==> config.mk <==
export PLATFORM = ihp-sg13g2
export DESIGN_NAME = time_counter
export DESIGN_NICKNAME = d
export VERILOG_FILES = /design/src/rtl/clock_pkg.sv /design/src/rtl/time_counter_bcd_digit.sv /design/src/rtl/time_counter.sv
export SDC_FILE = /design/constraint.sdc
export NUM_CORES = 1
export LEC_CHECK = 0
export ABC_AREA = 0
export BUFFER_PORTS_ARGS = -buffer_cell sg13g2_buf_4
export CORE_MARGIN = 25
export CORE_UTILIZATION = 45
export CTS_CLUSTER_DIAMETER = 200
export CTS_CLUSTER_SIZE = 6
export DETAILED_ROUTE_END_ITERATION = 6
export GPL_TIMING_DRIVEN = 0
export PLACE_DENSITY = 0.71
export SLEW_MARGIN = 15
export SYNTH_ARGS = -nofsm -noshare
export SYNTH_HDL_FRONTEND = slang
export SYNTH_SLANG_ARGS = --single-unit
export TNS_END_PERCENT = 30
==> constraint.sdc <==
create_clock -name clk -period 4.1 [get_ports clk]
set_input_delay 0.205 -clock clk [delete_from_list [all_inputs] [get_ports clk]]
set_output_delay 0.205 -clock clk [all_outputs]
set_load 0.01 [all_outputs]
==> src/rtl/clock_pkg.sv <==
// Shared constants for the digital clock: digit selector codes, BCD digit
// limits and the default 1 Hz prescaler divide ratio.
package clock_pkg;

   // Digit selector used by time setting (and the alarm block)
   typedef enum logic [2:0] {
      SEL_HOUR1 = 3'd2,
      SEL_HOUR0 = 3'd3,
      SEL_MIN1  = 3'd4,
      SEL_MIN0  = 3'd5
   } sel_e;

   localparam logic [3:0] BCD_LIM_9 = 4'd9;
   localparam logic [3:0] BCD_LIM_5 = 4'd5;
   localparam logic [3:0] BCD_LIM_2 = 4'd2;
   localparam logic [3:0] BCD_LIM_3 = 4'd3;

   localparam int TICK_DIV_DEFAULT = 50_000_000;

endpackage

==> src/rtl/time_counter_bcd_digit.sv <==
// Single BCD digit register: increments when enabled, wraps to 0 at (or
// beyond) its limit and flags the wrap with a same-cycle carry pulse.
module bcd_digit
   import clock_pkg::*;
(
   input  logic       clk,
   input  logic       rst,
   input  logic       en_i,
   input  logic       inc_i,
   input  logic       clr_i,
   input  logic [3:0] lim_i,
   output logic [3:0] q_o,
   output logic       carry_o
);

   logic [3:0] q_q, q_d;
   logic       wrap;

   // ">=" so a corrupted out-of-range digit returns to 0 on its next increment
   assign wrap    = (q_q >= lim_i);
   assign carry_o = en_i & inc_i & ~clr_i & wrap;
   assign q_o     = q_q;

   // Next digit value: clear wins over increment
   always_comb begin
      q_d = q_q;
      if (clr_i) begin
         q_d = 4'd0;
      end else if (en_i && inc_i) begin
         q_d = wrap ? 4'd0 : q_q + 4'd1;
      end
   end

   // Digit register with synchronous reset
   always_ff @(posedge clk) begin
      if (rst) q_q <= 4'd0;
      else     q_q <= q_d;
   end

endmodule

==> src/rtl/time_counter.sv <==
// BCD time-of-day counter: prescaler to a 1 Hz tick, HH:MM:SS chain with
// single-cycle carry ripple, and digit-by-digit setting of hours/minutes.
//
// Selector state (timeSetSel)
//   state     | meaning
//   SEL_HOUR1 | add edits hour tens (0..2), hour0 clamped to 3 on step to 2
//   SEL_HOUR0 | add edits hour units (limit 3 when hour1=2, else 9)
//   SEL_MIN1  | add edits minute tens (0..5)
//   SEL_MIN0  | add edits minute units (0..9)
module time_counter
   import clock_pkg::*;
#(
   parameter int TICK_DIV = TICK_DIV_DEFAULT
)(
   input  logic       clk,
   input  logic       rst,
   input  logic       timeSetMod,
   input  logic       selPress,
   input  logic       addPress,
   output logic [3:0] hour1,
   output logic [3:0] hour0,
   output logic [3:0] minute1,
   output logic [3:0] minute0,
   output logic [3:0] second1,
   output logic [3:0] second0,
   output logic [2:0] timeSetSel,
   output logic       secTick
);

   localparam int PW = (TICK_DIV > 2) ? $clog2(TICK_DIV) : 1;

   logic [PW-1:0] presc_q, presc_d;
   logic          run_tick;
   logic          tick_q;
   sel_e          sel_q, sel_d;
   logic [3:0]    h1_q, h1_d, h0_q, h0_d, h0_lim;
   logic          s0_c, s1_c, m0_c, m1_c;
   logic          add_m0, add_m1;

   assign run_tick = !timeSetMod && (presc_q == PW'(TICK_DIV - 1));
   assign add_m0   = addPress && (sel_q == SEL_MIN0);
   assign add_m1   = addPress && (sel_q == SEL_MIN1);

   // Prescaler: free-runs in run mode, parked at 0 in set mode
   always_comb begin
      presc_d = presc_q + PW'(1);
      if (timeSetMod || run_tick) presc_d = '0;
   end

   // Selector steps only in set mode; any illegal code recovers to hour1
   always_comb begin
      sel_d = sel_q;
      if (timeSetMod && selPress) begin
         case (sel_q)
            SEL_HOUR1: sel_d = SEL_HOUR0;
            SEL_HOUR0: sel_d = SEL_MIN1;
            SEL_MIN1:  sel_d = SEL_MIN0;
            default:   sel_d = SEL_HOUR1;
         endcase
      end
   end

   // Hour digits: run-mode rollover at 23, set-mode edits without carry
   always_comb begin
      h1_d   = h1_q;
      h0_d   = h0_q;
      h0_lim = (h1_q >= BCD_LIM_2) ? BCD_LIM_3 : BCD_LIM_9;
      if (timeSetMod) begin
         if (addPress && sel_q == SEL_HOUR1) begin
            h1_d = (h1_q >= BCD_LIM_2) ? 4'd0 : h1_q + 4'd1;
            if (h1_d == BCD_LIM_2 && h0_q > BCD_LIM_3) h0_d = BCD_LIM_3;
         end else if (addPress && sel_q == SEL_HOUR0) begin
            h0_d = (h0_q >= h0_lim) ? 4'd0 : h0_q + 4'd1;
         end
      end else if (m1_c) begin
         if (h0_q >= h0_lim) begin
            h0_d = 4'd0;
            h1_d = (h1_q >= BCD_LIM_2) ? 4'd0 : h1_q + 4'd1;
         end else begin
            h0_d = h0_q + 4'd1;
         end
      end
   end

   // Prescaler, selector, hours and tick registers
   always_ff @(posedge clk) begin
      if (rst) begin
         presc_q <= '0;
         sel_q   <= SEL_HOUR1;
         h1_q    <= 4'd0;
         h0_q    <= 4'd0;
         tick_q  <= 1'b0;
      end else begin
         presc_q <= presc_d;
         sel_q   <= sel_d;
         h1_q    <= h1_d;
         h0_q    <= h0_d;
         tick_q  <= run_tick;
      end
   end

   bcd_digit u_sec0 (
      .clk(clk), .rst(rst), .en_i(run_tick), .inc_i(1'b1), .clr_i(timeSetMod),
      .lim_i(BCD_LIM_9), .q_o(second0), .carry_o(s0_c)
   );

   bcd_digit u_sec1 (
      .clk(clk), .rst(rst), .en_i(1'b1), .inc_i(s0_c), .clr_i(timeSetMod),
      .lim_i(BCD_LIM_5), .q_o(second1), .carry_o(s1_c)
   );

   bcd_digit u_min0 (
      .clk(clk), .rst(rst), .en_i(1'b1), .inc_i(timeSetMod ? add_m0 : s1_c), .clr_i(1'b0),
      .lim_i(BCD_LIM_9), .q_o(minute0), .carry_o(m0_c)
   );

   bcd_digit u_min1 (
      .clk(clk), .rst(rst), .en_i(1'b1), .inc_i(timeSetMod ? add_m1 : m0_c), .clr_i(1'b0),
      .lim_i(BCD_LIM_5), .q_o(minute1), .carry_o(m1_c)
   );

   assign hour1      = h1_q;
   assign hour0      = h0_q;
   assign timeSetSel = sel_q;
   assign secTick    = tick_q;

endmodule
### Yosys cells after proc, flatten, opt, wreduce, memory -nomap -nowiden

Cells that the tools add are included.

| storage, ports and cells | value |
|---|---|
| flip-flop bits (word level) | 54 |
| input port bits | 5 |
| word-level logic and storage cells | 73 |

| cells by class | value |
|---|---|
| add/subtract/negate cells | 7 |
| $lt $le $gt $ge | 7 |
| equal/unequal tests | 9 |
| mux-type cells | 19 |
| bitwise logic cells | 7 |
| reductions and logical operators | 15 |

Operators with widths:

| operator | count |
|---|---|
| two-way mux 4 bit | 16 |
| adder 26 x 1 -> 26 bit, second input constant | 1 |
| equality test 26 bit, second input constant | 1 |
| adder 4 x 1 -> 4 bit, second input constant | 6 |
| one-hot mux 3 bit (3 select lines) | 1 |
| greater-or-equal comparator 4 x 3 -> 1 bit, second input constant | 2 |
| greater-or-equal comparator 4 bit, second input constant | 2 |
| logical AND 1 bit | 7 |
| bitwise AND 1 bit | 6 |
| equality test 3 x 2 -> 1 bit, second input constant | 2 |
| equality test 3 bit, second input constant | 2 |
| AND reduction 3 bit | 2 |
| equality test 4 x 2 -> 1 bit, second input constant | 1 |
| greater-or-equal comparator 4 x 2 -> 1 bit, second input constant | 1 |
| greater-or-equal comparator 4 bit | 1 |
| > comparator 4 x 2 -> 1 bit, second input constant | 1 |
| nonzero test 2 bit | 2 |
| OR reduction 2 bit | 2 |
| != test 3 x 1 -> 1 bit, second input constant | 1 |
| != test 3 x 2 -> 1 bit, second input constant | 1 |
| two-way mux 1 bit | 2 |
| != test 2 x 1 -> 1 bit, second input constant | 1 |
| zero test 1 bit | 1 |
| logical OR 1 bit | 1 |
| inverter 1 bit | 1 |

### Longest topological paths before layout

Gate-level depths: netlist of the first run.

| depth | value |
|---|---|
| depth in word-level cells | 12 |
| depth in mapped cells | 8 |
| gate-level depth less buffers | 6 |

### By module

A second synthesis of the first run with hierarchy kept.

| unflattened totals | value |
|---|---|
| cells, all modules | 400 |
| area, all modules | 5,838.7 um2 |

By module, submodules not included:

| module | instances | cells each | area each (um2) |
|---|---|---|---|
| time_counter | 1 | 236 | 3,632.4 |
| bcd_digit | 4 | 41 | 551.6 |

### Worst setup path before layout of the first run

Ideal clock, no wire load.

| timing | value |
|---|---|
| path kind | register to register |
| from | reg presc_q[13] |
| to | reg u_min0.q_q[2] (netlist: u_min0.q_o[2]) |
| library setup time | 124 ps |
| arrival time | 1,294 ps |
| data required time | 3,976 ps |
| slack | 2,682 ps |
| cell stages (with the launch flop) | 8 |
| clock period less this slack | 1,418 ps |
| path through | dfrbpq_1 > nand4_1 > or4_1 > nor4_2 > a22oi_1 > buf_4 > or4_1 > a21oi_1 |

| on the way | value |
|---|---|
| cells in the longest elaborated chain, start to end | 7 |

Ends and longest elaborated chain:

| item | line | RTL |
|---|---|---|
| from (decl) | time_counter.sv:32 | `logic [PW-1:0] presc_q, presc_d;` |
| from (signal assigned) | time_counter.sv:94 | `presc_q <= presc_d;` |
| equality test 26 bit | time_counter.sv:40 | `assign run_tick = !timeSetMod && (presc_q == PW'(TICK_DIV - 1));` |
| logical AND 1 bit | time_counter.sv:40 |  |
| bitwise AND 1 bit (4 in a row) | time_counter_bcd_digit.sv:21 | `assign carry_o = en_i & inc_i & ~clr_i & wrap;` |
| two-way mux 1 bit | time_counter.sv:113 | `.clk(clk), .rst(rst), .en_i(1'b1), .inc_i(timeSetMod ? add_m0 : s1_c), .clr_i(1'b0),` |
| to (signal assigned) | time_counter_bcd_digit.sv:37 | `else q_q <= q_d;` |
| to (decl) | time_counter_bcd_digit.sv:16 | `logic [3:0] q_q, q_d;` |

No other way between the ends.
A chain may end at the register's enable or synchronous reset.

### Worst setup path in the final report of the first run

Same ends and word-level chain as after synthesis.

==> flow_metrics.py, run 1 <==
metrics = {
    "run_status": {
        "outcome": "completed",
    },
    "global_route": {
        "grt_overflow": 0,
        "grt_pass1_vias": 2374,
        "antenna_violations_before_repair": 0,
        "grt.total_usage": 0.0495,
        "grt_pass1_wl_um": 13700,
        "grt_start_max_net_pins": 9,
    },
    "timing": {
        "timing.final.max_slew_violations": 0,
        "fmax_mhz": 602,
        "setup_ws_ns": 2.44,
        "min_period_ns": 1.66,
        "accumulated_negative_setup_slack_ns": 0,
        "timing.max_slew.rel_slack": 0.818,
        "post-route-period-util": 0.405,
        "setup_viol": 0,
        "timing.hold.ws_ns": 0.187,
        "fanout_violations": 0,
        "fin_worst_skew_ns": 0.00860,
        "timing_hold_violations_final": 0,
        "rsz0062_at_grt": "no",
        "worst_slew_pin_slew_ns": 0.456,
    },
    "synth": {
        "dominant_combinational_cell_family_by_area_after_synthesis": "simple AND/OR/NAND/NOR gates",
        "post_synth_mux_area_share": 0.00733,
        "post_synth_inst_count": 311,
        "synth_xor_xnor_area_share": 0.0762,
        "synth_area_per_inst_um2": 15.9,
        "ys_seq_area_frac": 0.495,
        "ys_warnings": 1,
        "synth.distinct_cells": 32,
        "synth.ff_latch_count": 50,
        "synthesis.area_um2": 4950,
        "synth_compound_area_frac": 0.100,
        "yosys.area_share.simple": 0.281,
    },
    "min_path": {
        "hold_path_class": "primary input to flip-flop",
    },
    "place": {
        "placement.setup.worst_slack_ns": 2.44,
        "port-buffer-count": 28,
        "placed_cell_area_um2": 5790,
        "weighted_congestion_reported_at_the_end_of_routability_driven_placement": 0.489,
        "dp_hpwl_um": 6260,
    },
    "finish": {
        "layout.nets": 414,
        "antenna-diode-count": 0,
        "final_layout_size_suffix_gt1_frac": 0.104,
        "final_design_area_no_fill_um2": 5950,
        "area_delta_synth_final_pct": 20.2,
        "filler_cell_count": 610,
    },
    "clock_tree": {
        "cts_tree": "built",
        "cts_num_sinks": 50,
        "hold_buffers": 0,
        "clk_latency_ns": 0.24,
        "cts.repair.resized": 0,
        "cts_inserted_buffers": 9,
        "clk_pin_slew_ns": 0.05,
        "ctsHtreeMaxLevel": 3,
        "cts.path.max_buffers": 2,
        "post-cts-setup-buffers": 0,
        "ctsRootBufferMaster": "sg13g2_buf_4",
    },
    "power": {
        "power.share.combinational": 0.040,
        "power.ir.vdd_worst_mv": 1.03,
        "power.share.clock": 0.216,
        "p_leak_nw": 313,
        "net-switching-power_mw": 0.133,
        "cell_internal_pwr_mw": 0.760,
        "switching_portion_of_total_power": 0.149,
        "power_per_cell_area_nw_per_um2": 150,
        "power.share.sequential": 0.744,
    },
    "routing": {
        "vias": 2283,
        "drt-vias-per-instance": 5.53,
        "total_length_of_routed_wires_um": 8010,
        "drt_first_pass_iters": 4,
        "number_of_nets_still_failing_antenna_checks_after_routing": 0,
        "drc_errors": 0,
        "wl_per_cell_um": 19.4,
        "drtIter0Drc": 173,
    },
    "floorplan": {
        "design.die.area_um2": 24000,
        "coreArea_um2": 10600,
        "tapCellCount": 0,
        "placementRows": 27,
        "die_height_um": 155,
        "die-width_um": 155,
        "initial_standard_cell_utilization_of_the_core": 0.466,
        "floorplan.io_pins": 33,
    },
    "worst_setup_path": {
        "critical_path_peak_fanout": 8,
        "worst-endpoint-required_ns": 4.21,
        "path_class": "flip-flop to flip-flop",
        "endpoint_kind": "flip-flop",
        "worst_setup_path_start_kind": "flip-flop",
        "critical_path_arrival_ns": 1.77,
    },
    "job": {
        "timing.max_cap.violations": 0,
    },
}
placed cells by master, fill, tap and decap left out, types with 2 or more instances in the layout:
cell type	n
sg13g2_dfrbpq_1	50
sg13g2_tiehi	50
sg13g2_nor2_1	42
sg13g2_buf_4	38
sg13g2_a21oi_1	26
sg13g2_nand2_1	24
sg13g2_inv_1	20
sg13g2_o21ai_1	19
sg13g2_buf_1	16
sg13g2_xor2_1	14
sg13g2_nor3_1	14
sg13g2_xnor2_1	12
sg13g2_nand3_1	11
sg13g2_nand2b_1	10
sg13g2_and2_1	8
sg13g2_and4_1	8
sg13g2_nor2b_1	6
sg13g2_nor4_1	6
sg13g2_nand4_1	5
sg13g2_or2_1	4
sg13g2_or4_1	4
sg13g2_nand3b_1	4
sg13g2_tielo	4
sg13g2_buf_2	3
sg13g2_a21o_1	3
sg13g2_and3_1	2
sg13g2_or3_1	2
sg13g2_a22oi_1	2
sg13g2_a221oi_1	2
sg13g2_mux2_1	2
per-layer routing:
layer | wire length, µm | vias up | GRT usage
Metal1 | - | 1251 | -
Metal2 | 4370 | 995 | 0.130
Metal3 | 3430 | 37 | 0.0737
Metal4 | 199 | 0 | 0.000572
Metal5 | 0 | - | 0
flip-flops by register name, indices dropped and copies added (netlist names):
| signal | flops |
|---|---|
| presc_q | 26 |
| hour0 | 4 |
| u_min0.q_o | 4 |
| timeSetSel | 3 |
| u_sec1.q_o | 3 |
| hour1 | 2 |
| u_min1.q_o | 3 |
| secTick | 1 |
| u_sec0.q_o | 4 |
final timing paths:
path | from | endpoint | slack [ns] | cells past startpoint
setup / recovery | presc_q[13] | u_min0.q_o[2] | 2.44 | 7
hold reg to reg | presc_q[0] | presc_q[0] | 0.32 | 1
setup reg to reg | presc_q[13] | u_min0.q_o[2] | 2.44 | 7
hold / removal | rst | hour0[2] | 0.19 | 3
power groups by stage:
stage	combinational (mW)	clock [mW]	sequential, mW
3_3_place_gp	0.0336	0	0.674
2_1_floorplan	0.0221	0	0.674
3_5_place_dp	0.0353	0	0.674
4_1_cts	0.0354	0.202	0.664
5_1_grt	0.0412	0.223	0.664
6_report	0.0359	0.193	0.665
through the flow:
step	cells	total power [mW]	util
after detailed placement	398	0.710	0.544
after global routing	413	0.928	0.560
after floorplan	363	0.696	-
final	413	0.894	0.560
after CTS	413	0.902	0.560
after global placement	391	0.708	0.540
cells by family (layout without fill, tap and decap cells):
family	after synthesis	in the layout
compound gates	52	52
flops	50	50
other cells	2	54
xor+xnor	26	26
mux	2	2
simple gates	152	152
buf+inv	27	77
Yosys cell counts:
master / count / area, µm²
sg13g2_and4_1: 8 / 116
sg13g2_or4_1: 4 / 58.1
sg13g2_a221oi_1: 2 / 29.0
sg13g2_or2_1: 4 / 36.3
sg13g2_nor3_2: 1 / 16.3
sg13g2_or3_1: 2 / 25.4
sg13g2_buf_1: 9 / 65.3
sg13g2_inv_1: 14 / 76.2
sg13g2_nand2b_1: 10 / 90.7
sg13g2_nor4_2: 1 / 21.8
sg13g2_a21oi_1: 26 / 236
sg13g2_mux2_1: 2 / 36.3
sg13g2_and2_1: 8 / 72.6
sg13g2_and3_1: 2 / 25.4
sg13g2_o21ai_1: 19 / 172
sg13g2_nor4_1: 6 / 65.3
sg13g2_nor2b_1: 6 / 54.4
sg13g2_xnor2_1: 12 / 174
sg13g2_nand4_1: 5 / 54.4
sg13g2_dfrbpq_1: 50 / 2450
sg13g2_nand3_1: 11 / 99.8
sg13g2_a21o_1: 3 / 38.1
sg13g2_xor2_1: 14 / 203
sg13g2_a22oi_1: 2 / 21.7
sg13g2_nand3b_1: 4 / 50.8
sg13g2_nor3_1: 14 / 127
sg13g2_buf_2: 3 / 27.2
sg13g2_buf_4: 1 / 14.5
sg13g2_tielo: 1 / 7.26
sg13g2_nand2_1: 24 / 174
sg13g2_tiehi: 1 / 7.26
sg13g2_nor2_1: 42 / 305
layout make-up:
type	instances	area [µm²]	area share
Buffer	13	107	0.0180
Inverter	14	76.2	0.0128
Clock buffer	9	131	0.0220
Timing Repair Buffer	35	457	0.0769
Tie cell	54	392	0.0659
Sequential cell	50	2450	0.412
Multi-Input combinational cell	232	2300	0.387
Clock inverter	6	32.7	0.00549
worst max-delay path: stages, from the launching register on:
cell and delay (ns):
sg13g2_dfrbpq_1 0.22, sg13g2_nand4_1 0.26, sg13g2_or4_1 0.27, sg13g2_nor4_2 0.25, sg13g2_a22oi_1 0.15, sg13g2_buf_4 0.13, sg13g2_or4_1 0.19, sg13g2_a21oi_1 0.07
Note: power is estimated with default switching activity, not from simulation.
==> run 2, diff against run 1 <==
--- a/config.mk
+++ b/config.mk
@@ -13,7 +13,7 @@
 export CTS_CLUSTER_SIZE = 6
 export DETAILED_ROUTE_END_ITERATION = 6
 export GPL_TIMING_DRIVEN = 0
-export PLACE_DENSITY = 0.71
+export PLACE_DENSITY = 0.73
 export SLEW_MARGIN = 15
 export SYNTH_ARGS = -nofsm -noshare
 export SYNTH_HDL_FRONTEND = slang
==> constraint.sdc (replaced) <==
create_clock -name clk -period 1.5 [get_ports clk]
set_input_delay 0.075 -clock clk [delete_from_list [all_inputs] [get_ports clk]]
set_output_delay 0.075 -clock clk [all_outputs]
set_load 0.01 [all_outputs]
==> run 2 against run 1 <==
Net effect: die area is the same; largest cell class unchanged; count of clock-buffer cells in the layout is the same; sequential power grew to 2.7 times the previous value; clock power grew to 2.8 times the previous value; cell count grew 5.1%; combinational power grew to 2.8 times the previous value; maximum frequency grew 15%; critical path depth grew 2; final area grew 3.9%; routed wire length grew 4.9%; first-iteration DRC count shrank 8.7%.
==> flow_metrics.py, run 2 (same netlist as run 1, synthesis figures left out) <==
metrics = {
    "finish": {
        "layout_common_cells": "sg13g2_tiehi, sg13g2_nor2_1, sg13g2_dfrbpq_1",
        "antenna-diode-count": 0,
        "layout.nets": 435,
        "final_layout_size_suffix_gt1_frac": 0.147,
        "final_design_area_no_fill_um2": 6180,
        "top_register": "presc_q",
        "area_delta_synth_final_pct": 24.8,
        "layout_commonest_cell": "sg13g2_tiehi",
        "largest_register_ffs": 26,
    },
    "worst_setup_path": {
        "path_class": "flip-flop to flip-flop",
        "critical_path_arrival_ns": 1.56,
        "setup_slack_of_the_worst_register_to_register_path_ns": 0.06,
        "critical_path_peak_fanout": 8,
        "reg2reg_depth": 9,
        "endpoint_kind": "flip-flop",
        "r2r_start": "presc_q[15]",
        "reg2reg_to": "u_min0.q_o[2]",
        "worst_setup_path_start_kind": "flip-flop",
        "worst-endpoint-required_ns": 1.62,
    },
    "timing": {
        "worst_slew_pin_slew_ns": 0.254,
        "timing.max_slew.rel_slack": 0.899,
        "timing.hold.ws_ns": 0.0582,
        "post-route-period-util": 0.962,
        "rsz0062_at_grt": "yes",
        "min_period_ns": 1.44,
        "timing.final.max_slew_violations": 0,
        "fanout_violations": 0,
        "timing_hold_violations_final": 0,
        "setup_viol": 0,
        "fin_worst_skew_ns": 0.00442,
        "fmax_mhz": 693,
        "accumulated_negative_setup_slack_ns": 0,
    },
    "floorplan": {
        "tapCellCount": 0,
        "placementRows": 27,
        "initial_standard_cell_utilization_of_the_core": 0.466,
        "die_height_um": 155,
        "coreArea_um2": 10600,
        "design.die.area_um2": 24000,
        "die-width_um": 155,
        "floorplan.io_pins": 33,
    },
    "clock_tree": {
        "cts.path.max_buffers": 2,
        "ctsHtreeMaxLevel": 3,
        "cts_inserted_buffers": 9,
        "clk_pin_slew_ns": 0.05,
        "hold_buffers": 0,
        "cts_tree": "built",
        "ctsRootBufferMaster": "sg13g2_buf_4",
        "cts_num_sinks": 50,
        "clk_latency_ns": 0.24,
    },
    "routing": {
        "drt_first_pass_iters": 4,
        "vias": 2313,
        "number_of_nets_still_failing_antenna_checks_after_routing": 0,
        "drc_errors": 0,
        "total_length_of_routed_wires_um": 8400,
        "wl_per_cell_um": 19.4,
        "drt-vias-per-instance": 5.33,
        "drtIter0Drc": 158,
    },
    "global_route": {
        "grt.total_usage": 0.0495,
        "grt_pass1_vias": 2265,
        "antenna_violations_before_repair": 0,
        "grt_start_max_net_pins": 9,
        "grt_pass1_wl_um": 13600,
        "grt_overflow": 0,
    },
    "min_path": {
        "cell_depth_of_the_worst_hold_path": 3,
        "hold_path_class": "primary input to flip-flop",
        "holdCritStartpoint": "rst",
        "min_delay_endpoint": "u_sec0.q_o[0]",
    },
    "power": {
        "power_per_cell_area_nw_per_um2": 397,
        "p_leak_nw": 304,
        "power.ir.vdd_worst_mv": 3.13,
        "fin_total_pwr_mw": 2.45,
    },
    "job": {
        "timing.max_cap.violations": 0,
    },
    "place": {
        "weighted_congestion_reported_at_the_end_of_routability_driven_placement": 0.489,
        "dp_hpwl_um": 6220,
        "port-buffer-count": 28,
        "placed_cell_area_um2": 5790,
    },
    "run_status": {
        "outcome": "completed",
    },
}
==> run 2: worst max-delay path, stage by stage (launching register included) <==
cell and delay (ns):
sg13g2_dfrbpq_2 0.20, sg13g2_nand4_1 0.11, sg13g2_buf_2 0.11, sg13g2_or4_1 0.18, sg13g2_nor4_2 0.24, sg13g2_a22oi_1 0.14, sg13g2_buf_4 0.11, sg13g2_buf_1 0.07
sg13g2_o21ai_1 0.09, sg13g2_a21oi_1 0.07
==> run 2: how the worst max path moves through the flow <==
stage / from / to / slack (ns) / cells past startpoint
final: presc_q[15] / u_min0.q_o[2] / 0.06 / 9
after global routing: presc_q[14] / u_min0.q_o[0] / -0.04 / 9
after CTS: presc_q[0] / u_sec1.q_o[2] / 0.005 / 8
after detailed placement: presc_q[13] / u_min0.q_o[2] / -0.16 / 7
after global placement: presc_q[13] / u_min0.q_o[2] / -0.15 / 7
after floorplan: presc_q[13] / u_min0.q_o[2] / 0.08 / 7
==> run 2: metal layers <==
layer	vias to the layer above	global-route usage	routed length [µm]
Metal3	37	0.0711	3510
Metal5	-	0	0
Metal4	0	0.000572	174
Metal1	1288	-	-
Metal2	988	0.134	4720
==> run 2: per-stage QoR <==
| step | utilization | setup WS [ns] | std cells |
|---|---|---|---|
| 2_1_floorplan | - | 0.0823 | 363 |
| 3_5_place_dp | 0.544 | -0.164 | 398 |
| 3_3_place_gp | 0.540 | -0.147 | 391 |
| 5_1_grt | 0.581 | -0.0441 | 434 |
| 4_1_cts | 0.566 | 0.00542 | 420 |
| 6_report | 0.581 | 0.0564 | 434 |
==> run 2: timing repair <==
item | 4_1_cts | 5_1_grt
resized for setup | 4 | 17
pin swaps | 4 | 16
setup endpoints to repair | 32 | 32
cloned | 0 | 0
setup buffers | 7 | 14
==> run 2: final cells by class <==
cell class / count / area (µm²)
Fill cell: 583 / 4450
Timing Repair Buffer: 56 / 621
Tie cell: 54 / 392
Clock buffer: 9 / 131
Buffer: 13 / 123
Clock inverter: 6 / 32.7
Inverter: 14 / 76.2
Sequential cell: 50 / 2470
Multi-Input combinational cell: 232 / 2340
==> run 2: where the power goes <==
part / internal [mW] / switching, mW
Combinational: 0.0400 / 0.0618
Sequential: 1.81 / 0.0103
Clock: 0.233 / 0.298
Total: 2.08 / 0.370
